<file path="src/rtl/adc_input_pkg.sv">
// Shared types and defaults for the ADC lane deskew engine.
// Pure declarations: no latency, no flow control.
package adc_input_pkg;

  typedef enum logic [2:0] {
    IDLE,
    LOAD,
    SETTLE,
    CHECK,
    NEXT_TAP,
    APPLY,
    NEXT_LANE,
    DONE
  } state_t;

  localparam int DEF_TAP_W  = 5;
  localparam int DEF_N_TAPS = 32;

  function automatic int lane_idx_w(input int n);
    return (n > 1) ? $clog2(n) : 1;
  endfunction

endpackage

</file>
<file path="src/rtl/adc_lane_window_search.sv">
// Tracks the current and widest run of passing taps and derives the window centre.
// Window registers update one cycle after upd; centre is combinational from best; no backpressure.
module adc_lane_window_search #(
  parameter int TAP_W = 5
) (
  input  logic             adc_clk,
  input  logic             adc_rst,
  input  logic             clear,
  input  logic             upd,
  input  logic             pass,
  input  logic [TAP_W:0]   tap,
  output logic [TAP_W:0]   best_len,
  output logic [TAP_W-1:0] centre
);

  localparam logic [TAP_W:0] ONE = 1;

  logic [TAP_W:0] cur_start;
  logic [TAP_W:0] cur_len;
  logic [TAP_W:0] best_start;
  logic [TAP_W:0] nxt_start;
  logic [TAP_W:0] nxt_len;

  always_comb begin
    nxt_start = (cur_len == '0) ? tap : cur_start;
    nxt_len   = cur_len + ONE;
  end

  always_ff @(posedge adc_clk) begin
    if (adc_rst || clear) begin
      cur_start  <= '0;
      cur_len    <= '0;
      best_start <= '0;
      best_len   <= '0;
    end else if (upd) begin
      if (pass) begin
        cur_start <= nxt_start;
        cur_len   <= nxt_len;
        // strict compare keeps the earliest of equally wide windows
        if (nxt_len > best_len) begin
          best_start <= nxt_start;
          best_len   <= nxt_len;
        end
      end else begin
        cur_len <= '0;
      end
    end
  end

  assign centre = TAP_W'(best_start + ((best_len - ONE) >> 1));

endmodule

</file>
<file path="src/rtl/adc_lane_deskew.sv">
// Per-lane IDELAY tap sweep against a training word; loads the centre of the widest passing window.
// data_out is data_in delayed one cycle; a full calibration takes N_LANES*(N_TAPS*(SETTLE+CHECK+2)+2) cycles; no backpressure.
module adc_lane_deskew
  import adc_input_pkg::*;
#(
  parameter int N_LANES       = 8,
  parameter int TAP_W         = DEF_TAP_W,
  parameter int N_TAPS        = DEF_N_TAPS,
  parameter int SETTLE_CYCLES = 16,
  parameter int CHECK_LEN     = 64
) (
  input  logic                       adc_clk,
  input  logic                       adc_rst,
  input  logic                       start,
  input  logic [2*N_LANES-1:0]       train_word,
  input  logic [2*N_LANES-1:0]       data_in,
  output logic [N_LANES-1:0]         idelay_ld,
  output logic [N_LANES*TAP_W-1:0]   idelay_cntvalue,
  output logic                       busy,
  output logic                       done,
  output logic [N_LANES-1:0]         lane_err,
  output logic [N_LANES*TAP_W-1:0]   tap_result,
  output logic [2*N_LANES-1:0]       data_out,
  output logic                       data_valid
);

  localparam int LW      = lane_idx_w(N_LANES);
  localparam int CNT_MAX = (CHECK_LEN > SETTLE_CYCLES) ? CHECK_LEN : SETTLE_CYCLES;
  localparam int CNT_W   = $clog2(CNT_MAX + 1);

  localparam logic [TAP_W:0] TAP_ONE  = 1;
  localparam logic [LW-1:0]  LANE_ONE = 1;
  localparam logic [CNT_W-1:0] CNT_ONE = 1;

  state_t           state;
  logic [LW-1:0]    lane;
  logic [LW-1:0]    lane_nx;
  logic [TAP_W:0]   tap;
  logic [CNT_W-1:0] cnt;
  logic             match;
  logic             lane_eq;
  logic [TAP_W-1:0] cnt_q [N_LANES];
  logic [TAP_W-1:0] res_q [N_LANES];

  logic             win_clr;
  logic [TAP_W:0]   win_best_len;
  logic [TAP_W-1:0] win_centre;

  assign lane_nx = lane + LANE_ONE;
  assign lane_eq = (data_in[{lane, 1'b0} +: 2] == train_word[{lane, 1'b0} +: 2]);
  assign win_clr = (state == NEXT_LANE) || (start && (state == IDLE || state == DONE));

  adc_lane_window_search #(.TAP_W(TAP_W)) u_win (
    .adc_clk  (adc_clk),
    .adc_rst  (adc_rst),
    .clear    (win_clr),
    .upd      (state == NEXT_TAP),
    .pass     (match),
    .tap      (tap),
    .best_len (win_best_len),
    .centre   (win_centre)
  );

  always_ff @(posedge adc_clk) begin
    if (adc_rst) begin
      state      <= IDLE;
      lane       <= '0;
      tap        <= '0;
      cnt        <= '0;
      match      <= 1'b0;
      idelay_ld  <= '0;
      busy       <= 1'b0;
      done       <= 1'b0;
      lane_err   <= '0;
      data_out   <= '0;
      data_valid <= 1'b0;
      for (int i = 0; i < N_LANES; i++) begin
        cnt_q[i] <= '0;
        res_q[i] <= '0;
      end
    end else begin
      idelay_ld <= '0;
      data_out  <= data_in;
      // tap loads are issued on entry to LOAD so the strobe and value coincide with that state
      case (state)
        IDLE, DONE: begin
          if (start) begin
            state      <= LOAD;
            lane       <= '0;
            tap        <= '0;
            busy       <= 1'b1;
            done       <= 1'b0;
            data_valid <= 1'b0;
            lane_err   <= '0;
            cnt_q[0]   <= '0;
            idelay_ld[0] <= 1'b1;
          end
        end
        LOAD: begin
          cnt   <= '0;
          state <= SETTLE;
        end
        SETTLE: begin
          if (cnt == CNT_W'(SETTLE_CYCLES - 1)) begin
            cnt   <= '0;
            match <= 1'b1;
            state <= CHECK;
          end else begin
            cnt <= cnt + CNT_ONE;
          end
        end
        CHECK: begin
          match <= match & lane_eq;
          if (cnt == CNT_W'(CHECK_LEN - 1)) begin
            state <= NEXT_TAP;
          end else begin
            cnt <= cnt + CNT_ONE;
          end
        end
        NEXT_TAP: begin
          if (tap == (TAP_W + 1)'(N_TAPS - 1)) begin
            state <= APPLY;
          end else begin
            tap             <= tap + TAP_ONE;
            cnt_q[lane]     <= TAP_W'(tap + TAP_ONE);
            idelay_ld[lane] <= 1'b1;
            state           <= LOAD;
          end
        end
        APPLY: begin
          idelay_ld[lane] <= 1'b1;
          if (win_best_len != '0) begin
            cnt_q[lane] <= win_centre;
            res_q[lane] <= win_centre;
          end else begin
            cnt_q[lane]    <= '0;
            res_q[lane]    <= '0;
            lane_err[lane] <= 1'b1;
          end
          state <= NEXT_LANE;
        end
        NEXT_LANE: begin
          if (lane == LW'(N_LANES - 1)) begin
            state      <= DONE;
            busy       <= 1'b0;
            done       <= 1'b1;
            data_valid <= ~|lane_err;
          end else begin
            lane               <= lane_nx;
            tap                <= '0;
            cnt_q[lane_nx]     <= '0;
            idelay_ld[lane_nx] <= 1'b1;
            state              <= LOAD;
          end
        end
        default: state <= IDLE;
      endcase
    end
  end

  for (genvar g = 0; g < N_LANES; g++) begin : g_lane
    assign idelay_cntvalue[g*TAP_W +: TAP_W] = cnt_q[g];
    assign tap_result[g*TAP_W +: TAP_W]      = res_q[g];
  end

endmodule
</file>
<file path="config.mk">
export PLATFORM = asap7
export DESIGN_NAME = adc_lane_deskew
export DESIGN_NICKNAME = d
export VERILOG_FILES = /design/src/rtl/adc_input_pkg.sv /design/src/rtl/adc_lane_window_search.sv /design/src/rtl/adc_lane_deskew.sv
export SDC_FILE = /design/constraint.sdc
export NUM_CORES = 1
export LEC_CHECK = 0
export ABC_CLOCK_PERIOD_IN_PS = 1160
export BUFFER_PORTS_ARGS = -buffer_cell BUFx2_ASAP7_75t_R
export CORE_UTILIZATION = 55
export CORNER = TC
export DETAILED_ROUTE_END_ITERATION = 10
export GPL_TIMING_DRIVEN = 0
export PLACE_DENSITY = 0.79
export SKIP_LAST_GASP = 1
export SYNTH_ARGS = -nofsm -noshare
export SYNTH_HDL_FRONTEND = slang
export SYNTH_SLANG_ARGS = --single-unit
</file>
<file path="constraint.sdc">
# times in ps, capacitances in fF
create_clock -name adc_clk -period 1160 [get_ports adc_clk]
set_clock_uncertainty 10 [all_clocks]
set_input_delay 116 -clock adc_clk [delete_from_list [all_inputs] [get_ports adc_clk]]
set_output_delay 116 -clock adc_clk [all_outputs]
set_load 1 [all_outputs]
</file>
Word level (Yosys, flattened, before mapping). Memories as Yosys holds them, arrays and structs flattened. Cells that the tools add are included.

Register bits: 78. RAM bits: 80. Output and inout port bits: 115. Logic and storage cells: 159. Memories: 2.

Memories: cnt_q (words 8, bits a word 5, rd ports 8, clocked after memory_dff 0, write ports 8, line adc_lane_deskew.sv:42) `logic [TAP_W-1:0] cnt_q [N_LANES];`; res_q (words 8, bits a word 5, rd ports 8, clocked after memory_dff 0, write ports 8, line adc_lane_deskew.sv:43) `logic [TAP_W-1:0] res_q [N_LANES];`.

Add/sub/neg operators: 6. Magnitude comparators: 5. Equal/unequal tests: 20. Shift operators: 2. Mux-type cells: 74. Bitwise logic cells: 6. Reduce and logical (&&, ||, !) cells: 29.

Operators by type and width (number): $pmux 7 s3 (2); $mux 5 (7); $mux 1 (33); $mux 8 (4); $shiftx 16x5->2 (2); $mux 3 (10); $mux 6 (5); $pmux 3 s7 (1); $pmux 6 s3 (1); $pmux 8 s2 (1); $eq 3x3->1 const B (5); $reduce_and 3->1 (5); $reduce_or 5->1 (3); $mux 7 (2); $ne 2x2->1 const B (7); $add 6x1->6 const B (2); $lt 3x4->1 const B (2); $or 8x8->8 (1); $pmux 1 s2 (4); $reduce_or 8->1 (1); $add 7x1->7 const B (1); $eq 7x4->1 const B (1); $eq 7x6->1 const B (1); $demux 1 s3 (2); 25 further kinds (39).

Logic depth before layout (Yosys ltp). Gate-level depths: netlist of the first run.

Depth after elaboration: 10. Depth in mapped cells: 11. Mapped depth without buffers: 10.

Hierarchy. From an unflattened synthesis of the first run, not the netlist that was laid out.

Cell total of the unflattened synthesis: 952. Area total of the unflattened synthesis: 117.500 um2.

Modules (own cells, without submodules): adc_lane_deskew (instances 1, cells an instance 768, area each 94.303 um2, seq. area each 39.366 um2); adc_lane_window_search (instances 1, cells an instance 184, area each 23.197 um2, seq. area each 6.415 um2).

Worst setup path before layout of the first run. No wires, ideal clock.

Path kind: register -> register. From: register u_win.best_len[1]. To: memory cnt_q[4][4]. Arrival: 363.1 ps. Required time: 1144.3 ps. Setup slack: 781.2 ps. Cell stages (with the launch flop): 12. Path buffers: 1. Period minus slack after synthesis: 378.8 ps. Cell sequence: DFFHQNx1 > XOR2x2 > OR2x2 > FAx1 > INVx1 > AND2x2 > OR2x2 > AND4x1 > XNOR2x2 > AO32x1 > BUFx2 > AO21x2.

RTL lines: from (decl) (line adc_lane_window_search.sv:12) `output logic [TAP_W:0] best_len,`; from (signal assigned) (line adc_lane_window_search.sv:42) `best_len <= nxt_len;`; to (decl) (line adc_lane_deskew.sv:42).

==> impl_metrics.ini, run 1 <==
[outcome]
status = finished clean

[synth]
yosysUniqueCellTypes = 43
synth.top_cell.area_share_pct = 39.9
synth.net_count = 952
synth_top_area_cell = DFFHQNx1
yosys-top-cells-area = DFFHQNx1 (40%), OA21x2 (6.2%), INVx1 (5.7%)
synth_flop_cell = DFFHQNx1
ys_seq_area_share_pct = 39.9
yosysMostFrequentCell = DFFHQNx1
syn_area_per_cell_um2 = 0.125
async_flop_share_pct = 0
synth_seq_cells = 157
synth_area_um2 = 115
ys_warn_count = 1
synthTopCellsByCount = DFFHQNx1 (157), INVx1 (149), OA21x2 (70), NAND2x1 (52), AO21x1 (50)
syn_inst = 915

[drt]
wl_per_cell_um = 1.97
drtIter0Drc = 196
routed_via_density = 7.00
drt_wl_total_mm = 2.37
vias = 8412
drc = 0
drt_first_pass_iters = 4
ant_nets = 0

[pwr]
fin_total_pwr_uw = 362
p_leak_nw = 143
combPwrFrac_pct = 7.2
p_seq_share_pct = 45.0
intPower_uw = 271
power.share.switching_pct = 25.1
power_frac_clock_pct = 47.9
switchingPower_uw = 90.6
power_density_nw_per_um2 = 2650
ir_drop_mv = 1.24

[cts]
path_clk_slew_ps = 19
clk_latency_ps = 86
htree_levels = 4
cts_tree = built
post_cts_resized = 0
clock_path_buffers = 2
cts_num_sinks = 157
cts_buffers = 17
holdBufCountCts = 0
cts-root-buf = BUFx4
postCtsSetupBuffers = 0

[timing]
min_period_ps = 412
worst_pin_slew_ps = 90.9
min_period_over_period_pct = 35.6
finalSetupViolations = 0
finalSetupTns_ps = 0
max_slew_margin_pct = 71.6
finalMaxSlewViolations = 0
layout_setup_ws_ps = 748
rsz0062_at_grt = false
fmax_mhz = 2420
hold_viol_final = 0

[final_layout]
antenna_cells = 0
n_fill_cell = 1080
final_cell_count_no_fill = 1202
drive_gt1_share_pct = 41.4
multiInputGateArea_um2 = 56.9
final_nets = 1120
area_growth_pct = 18.9
seq_area_um2 = 45.8

[min_path]
min_path_type = in -> reg

[worst_setup_path]
cp.required_ps = 1230
endpoint_kind = register
startpoint_type = register
reg2reg_slack_ps = 748
timing.setup.critical_path_class = reg -> reg
crit_arrival_ps = 482
path_max_fanout = 8

[placed_design]
place_congestion = 0.555
dpl_worst_slack_ps = 755
dp.cells = 1170
dp_hpwl_mm = 1.79
place.port_buffers = 149

[floorplan]
pin_count = 150
core-area_um2 = 206
initial_core_util_pct = 55.6
dieHeight_um = 16.4
fp.dieArea_um2 = 270
row_count = 53
die_w_um = 16.4

[global_route]
grtUsageTotal_pct = 10.7
grt.overflow.total = 0
use_m2_pct = 25.1
m3_usage_pct = 21.0
grt_max_degree = 18
grt_first_pass_wirelength_mm = 3.75
grt_pass1_vias = 7740
use_m4_pct = 3.28
top_usage_layer = M2

[run]
drv_cap = 0
-- per-layer routing --
| metal | vias up | routed length, um |
|---|---|---|
| M7 | - | 0 |
| M6 | 0 | 0 |
| M5 | 0 | 122 |
| M4 | 127 | 246 |
| M3 | 496 | 1120 |
| M2 | 4424 | 883 |
| M1 | 3365 | - |
-- registers in the layout (all words and copies together) (netlist names), 7 cells and up --
name	flops
lane_err	8
cnt_q	40
idelay_ld	8
data_out	16
res_q	40
cnt	7
-- logic make-up (layout without fill, tap and decap cells) --
family / Yosys count / in the layout / synth area share [%]
fa+ha+maj: 2 / 2 / 0.356
simple gates: 275 / 275 / 23.0
xor+xnor: 21 / 21 / 2.96
buf+inv: 214 / 395 / 10.6
flops: 157 / 157 / 39.9
compound gates: 246 / 246 / 23.2
-- power by group through the flow --
stage | Clock, mW | Sequential [mW] | Combinational (mW)
6_report | 0.173 | 0.163 | 0.0259
2_1_floorplan | 0 | 0.168 | 0.0195
4_1_cts | 0.174 | 0.163 | 0.0258
3_5_place_dp | 0 | 0.168 | 0.0257
3_3_place_gp | 0 | 0.168 | 0.0257
5_1_grt | 0.179 | 0.162 | 0.0271
-- layout by cell type (no fill, tap or decap), types with 12 or more instances in the layout --
cell,Yosys,layout
BUFx2,40,189
DFFHQNx1,157,157
INVx1,149,149
OA21x2,70,70
NAND2x1,52,52
AO21x1,50,50
AND2x2,48,48
NOR2x1,41,41
OR3x1,40,40
AND3x1,34,34
AO32x1,29,29
NOR3x1,24,24
AO21x2,21,21
OAI21x1,20,20
OA211x2,18,18
BUFx10,0,17
AOI21x1,16,16
XNOR2x2,12,12
OR2x2,12,12
-- final timing paths --
check / cells past startpoint / from / end
worst max-delay path: 11 / u_win.best_len[1] / cnt_q[5][4]
worst min-delay path: 2 / data_in[6] / data_out[6]
worst max register to register: 11 / u_win.best_len[1] / cnt_q[5][4]
worst min register to register: 1 / tap[5] / tap[5]
-- critical path, stage by stage (launching register included) --
cell	delay (ps)
DFFHQNx1	72
XOR2x2	47
OR2x2	21
FAx1	16
INVx1	26
AND2x2	28
OR2x2	20
AND4x1	32
XNOR2x2	37
AO32x1	31
BUFx2	32
AO21x2	32
-- final cells by class --
cell class,instances,area share (%)
multi-input combinational,544,41.7
tap,106,2.26
inverter,154,4.99
clock buffer,21,3.58
clock inverter,11,2.10
timing repair buffer,149,7.96
buffer,60,3.89
sequential,157,33.5
-- metrics by stage --
step | instance area [um^2] | utilization (%) | hold WS (ps)
global route | 136 | 66.1 | 33.6
finish | 136 | 66.1 | 39.3
global placement | 129 | 62.4 | 44.8
CTS | 136 | 66.1 | 37.6
floorplan | 115 | - | 42.5
detailed placement | 129 | 62.4 | 44.0
Note: power is estimated with default switching activity, not from simulation.
==> run 2, diff against run 1 <==
Settings changed: ABC_CLOCK_PERIOD_IN_PS 1160 to 360, CORE_UTILIZATION 55 to 52.
Clock period 1160 ps to 360 ps, I/O delays scaled along.
==> run 2 against run 1 <==
Global-route usage rose by 0.078 points. Critical path depth stayed put. Total power rose to 3.1 times the previous value. The run now ends with setup timing unresolved. Critical path type unchanged. Utilization is 1.0 points lower. Hold slack got worse by 32 ps. Largest cell class unchanged.
==> impl_metrics.ini, run 2 (same netlist as run 1, synthesis figures left out) <==
[final_layout]
top_regs = cnt_q x40, res_q x40, data_out x16
final_nets = 1177
final_area_um2 = 140
seq_area_um2 = 45.8
layout_commonest_cell = BUFx2
final_cell_mix = BUFx2 (236), DFFHQNx1 (157), INVx1 (149), OA21x2 (70), NAND2x1 (51)
utilization_pct = 65.1
final_cell_count_no_fill = 1260
n_fill_cell = 1110
drive_gt1_share_pct = 44.7
antenna_cells = 0
area_growth_pct = 22.4
multiInputGateArea_um2 = 57.1

[run]
drv_cap = 0

[drt]
drt_first_pass_iters = 4
route.m4.wl_um = 237
wl_m2_um = 937
route.m3.wl_mm = 1.27
vias = 8862
drtIter0Drc = 153
drt_wl_total_mm = 2.56
top_layer = M5
wl_per_cell_um = 2.03
ant_nets = 0
routed_via_density = 7.03
drc = 0

[timing]
min_period_ps = 383
rsz0062_at_grt = true
worst_pin_slew_ps = 88.8
layout_setup_ws_ps = -23.3
min_period_over_period_pct = 106
max_slew_margin_pct = 72.3
hold_viol_final = 0
whs_ps = 7.63
finalSetupTns_ps = -307
finalMaxSlewViolations = 0
finalSetupViolations = 26
fmax_mhz = 2610

[floorplan]
die_w_um = 16.9
row_count = 54
fp.dieArea_um2 = 284
pin_count = 150
dieHeight_um = 16.9
initial_core_util_pct = 53.2
core-area_um2 = 216

[worst_setup_path]
timing.setup.critical_path_class = reg -> reg
cp.required_ps = 432
crit_arrival_ps = 455
endpoint_kind = register
crit_start = u_win.best_len[1]
path_max_fanout = 8
startpoint_type = register
rr_startpoint = u_win.best_len[1]

[cts]
cts_buffers = 17
path_clk_slew_ps = 17
htree_levels = 4
clk_latency_ps = 89
cts_num_sinks = 157
cts-root-buf = BUFx4
clock_path_buffers = 2
cts_tree = built

[pwr]
ir_drop_mv = 3.57
power_density_nw_per_um2 = 8000
p_leak_nw = 147

[outcome]
status = finished, violations left
violations = setup timing

[placed_design]
dp.cells = 1172
place_congestion = 0.550
place_area_um2 = 129
dp_hpwl_mm = 1.84
place.port_buffers = 149

[global_route]
grt_max_degree = 17
grt_pass1_vias = 8244
grtUsageTotal_pct = 10.8
grt.overflow.total = 0
grt_first_pass_wirelength_mm = 4.01

[min_path]
min_path_type = in -> reg
holdCritStartpoint = start
[run 2: worst max-delay path: stages (launching register included)]
cell,delay (ps)
DFFHQNx1,67
XOR2x2,42
OR2x2,20
FAx1,16
INVx1,25
AND2x2,28
OR2x2,18
AND4x1,31
XNOR2x2,38
AO32x1,34
BUFx6f,22
AO21x2,25
[run 2: per-stage QoR]
stage | total power [mW] | setup slack (ps)
floorplan | 0.605 | -13.7
global placement | 0.625 | -34.2
detailed placement | 0.626 | -37.4
CTS | 1.12 | -27.7
global route | 1.14 | -35.6
finish | 1.12 | -23.3
[run 2: timing repair]
action,CTS,global route
resized for setup,1,6
endpoints found under the hold margin,18,0
hold buffers,49,0
setup endpoints to repair,40,65
pin swaps,10,3
setup buffers,6,3
[run 2: area by class of cell]
type	count	area share, %
multi-input combinational	544	40.7
sequential	157	32.6
timing repair buffer	207	10.9
inverter	154	4.85
buffer	59	3.78
clock buffer	19	3.02
tap	108	2.24
clock inverter	12	1.95
[run 2: report_power, final]
part / internal, mW / switching (mW)
Combinational: 0.0432 / 0.0506
Clock: 0.272 / 0.234
Sequential: 0.522 / 0.00250
[run 2: layer usage]
metal | track usage (%) | vias up
M3 | 22.5 | 523
M5 | 3.39 | 0
M6 | 0 | 0
M2 | 24.0 | 4734
M7 | 0 | -
M1 | - | 3478
M4 | 2.67 | 127
[run 2: path summary, 6_finish.rpt]
check / to / slack (ps) / depth (start not counted)
max: cnt_q[5][4] / -23 / 11
min: state[2] / 8 / 5
max reg2reg: cnt_q[5][4] / -23 / 11
min reg2reg: tap[5] / 45 / 1
==> run 3, diff against run 2 <==
Settings changed: SKIP_CTS_REPAIR_TIMING set to 1.
==> run 3 against run 2 <==
Setup slack got worse by 8.5 ps. Highest routed layer unchanged. Critical path type unchanged. Fmax fell by 2.2%. Final area barely moved. Hold slack improved by 0.85 ps. Total power barely moved. The run still ends with setup timing unresolved.
==> impl_metrics.ini, run 3 (same netlist as run 1, synthesis figures left out) <==
[drt]
wl_per_cell_um = 2.02
drtIter0Drc = 181
drt_first_pass_iters = 4
drc = 0
vias = 8903
routed_via_density = 7.07
drt_wl_total_mm = 2.55
ant_nets = 0

[timing]
finalMaxSlewViolations = 0
worst_pin_slew_ps = 89.1
rsz0062_at_grt = true
max_slew_margin_pct = 72.2
hold_viol_final = 0
min_period_ps = 392
finalSetupViolations = 38
fmax_mhz = 2550
layout_setup_ws_ps = -31.7
min_period_over_period_pct = 109

[cts]
clk_latency_ps = 85
htree_levels = 4
cts_buffers = 17
cts_tree = built
cts_num_sinks = 157
path_clk_slew_ps = 17
clock_path_buffers = 2
cts-root-buf = BUFx4

[final_layout]
area_growth_pct = 22.3
final_cell_count_no_fill = 1259
antenna_cells = 0
final_area_um2 = 140
drive_gt1_share_pct = 44.8
multiInputGateArea_um2 = 57.1
final_cell_mix = BUFx2 (236), DFFHQNx1 (155), INVx1 (149), OA21x2 (70), NAND2x1 (51)
utilization_pct = 65.1
top_regs = cnt_q x40, res_q x40, data_out x16
n_fill_cell = 1111
seq_area_um2 = 45.8
final_nets = 1176
layout_commonest_cell = BUFx2

[min_path]
holdCritStartpoint = start
min_path_type = in -> reg

[floorplan]
row_count = 54
pin_count = 150
initial_core_util_pct = 53.2
die_w_um = 16.9
dieHeight_um = 16.9
core-area_um2 = 216
fp.dieArea_um2 = 284

[pwr]
combPwrFrac_pct = 8.4
p_leak_nw = 147
intPower_uw = 837
power.share.switching_pct = 25.5
power_density_nw_per_um2 = 8000
switchingPower_uw = 286
p_seq_share_pct = 46.7
power_frac_clock_pct = 45.0
ir_drop_mv = 3.51

[worst_setup_path]
crit_start = u_win.best_len[0]
cp.required_ps = 430
endpoint_kind = register
reg2reg_slack_ps = -32
timing.setup.critical_path_class = reg -> reg
rr_startpoint = u_win.best_len[0]
crit_arrival_ps = 461
path_max_fanout = 8
startpoint_type = register

[placed_design]
dp_hpwl_mm = 1.84
place_area_um2 = 129
place.port_buffers = 149
dp.cells = 1172
place_congestion = 0.550

[outcome]
violations = setup timing
status = finished, violations left

[run]
drv_cap = 0

[global_route]
grt.overflow.total = 0
grtUsageTotal_pct = 10.4
grt_pass1_vias = 7858
grt_first_pass_wirelength_mm = 3.85
grt_max_degree = 17
-- run 3: cell types whose count changed in the layout (fill, tap and decap cells not counted), sizes merged --
cell	previous run	this run
BUF	285	284
-- run 3: routing by layer --
| metal | GRT usage [%] | vias up | routed length, um |
|---|---|---|---|
| M7 | 0 | - | 0 |
| M6 | 0 | 0 | 0 |
| M5 | 3.37 | 0 | 110 |
| M4 | 2.72 | 122 | 240 |
| M3 | 21.0 | 547 | 1260 |
| M2 | 23.4 | 4758 | 935 |
| M1 | - | 3476 | - |
-- run 3: cell type report --
| class | count | share of cell area, % |
|---|---|---|
| Clock buffer | 19 | 3.02 |
| Inverter | 154 | 4.85 |
| Buffer | 59 | 3.78 |
| Tap cell | 108 | 2.24 |
| Timing Repair Buffer | 206 | 10.8 |
| Clock inverter | 12 | 1.95 |
| Sequential cell | 157 | 32.6 |
| Multi-Input combinational cell | 544 | 40.7 |
-- run 3: critical path, stage by stage (launching register included) --
cell and delay (ps):
DFFHQNx2 72, XOR2x2 41, OR2x2 20, FAx1 16, INVx1 25, AND2x2 28, OR2x2 18, AND4x1 31
XNOR2x2 38, AO32x1 34, BUFx6f 23, AO21x2 26
-- run 3: path summary, 6_finish.rpt --
kind / to / cells after the start
worst max-delay path: cnt_q[5][4] / 11
worst min-delay path: state[2] / 5
worst max register to register: cnt_q[5][4] / 11
worst min register to register: tap[5] / 1
-- run 3: per-stage QoR --
| stage | setup TNS [ps] | hold slack [ps] | setup WS [ps] | total power, mW |
|---|---|---|---|---|
| after floorplan | -116 | 32.0 | -13.7 | 0.605 |
| after CTS | -1098 | -41.2 | -43.1 | 1.11 |
| after global placement | -912 | 44.4 | -34.2 | 0.625 |
| after detailed placement | -1035 | 44.5 | -37.4 | 0.626 |
| final | -667 | 8.47 | -31.7 | 1.12 |
| after global routing | -1009 | 5.77 | -41.6 | 1.14 |
-- run 3: power by group through the flow --
| stage | logic, mW | clock network, mW | registers [mW] |
|---|---|---|---|
| after detailed placement | 0.0831 | 0 | 0.543 |
| after global placement | 0.0825 | 0 | 0.543 |
| final | 0.0938 | 0.505 | 0.524 |
| after global routing | 0.0978 | 0.523 | 0.524 |
| after CTS | 0.0836 | 0.506 | 0.525 |
| after floorplan | 0.0625 | 0 | 0.542 |
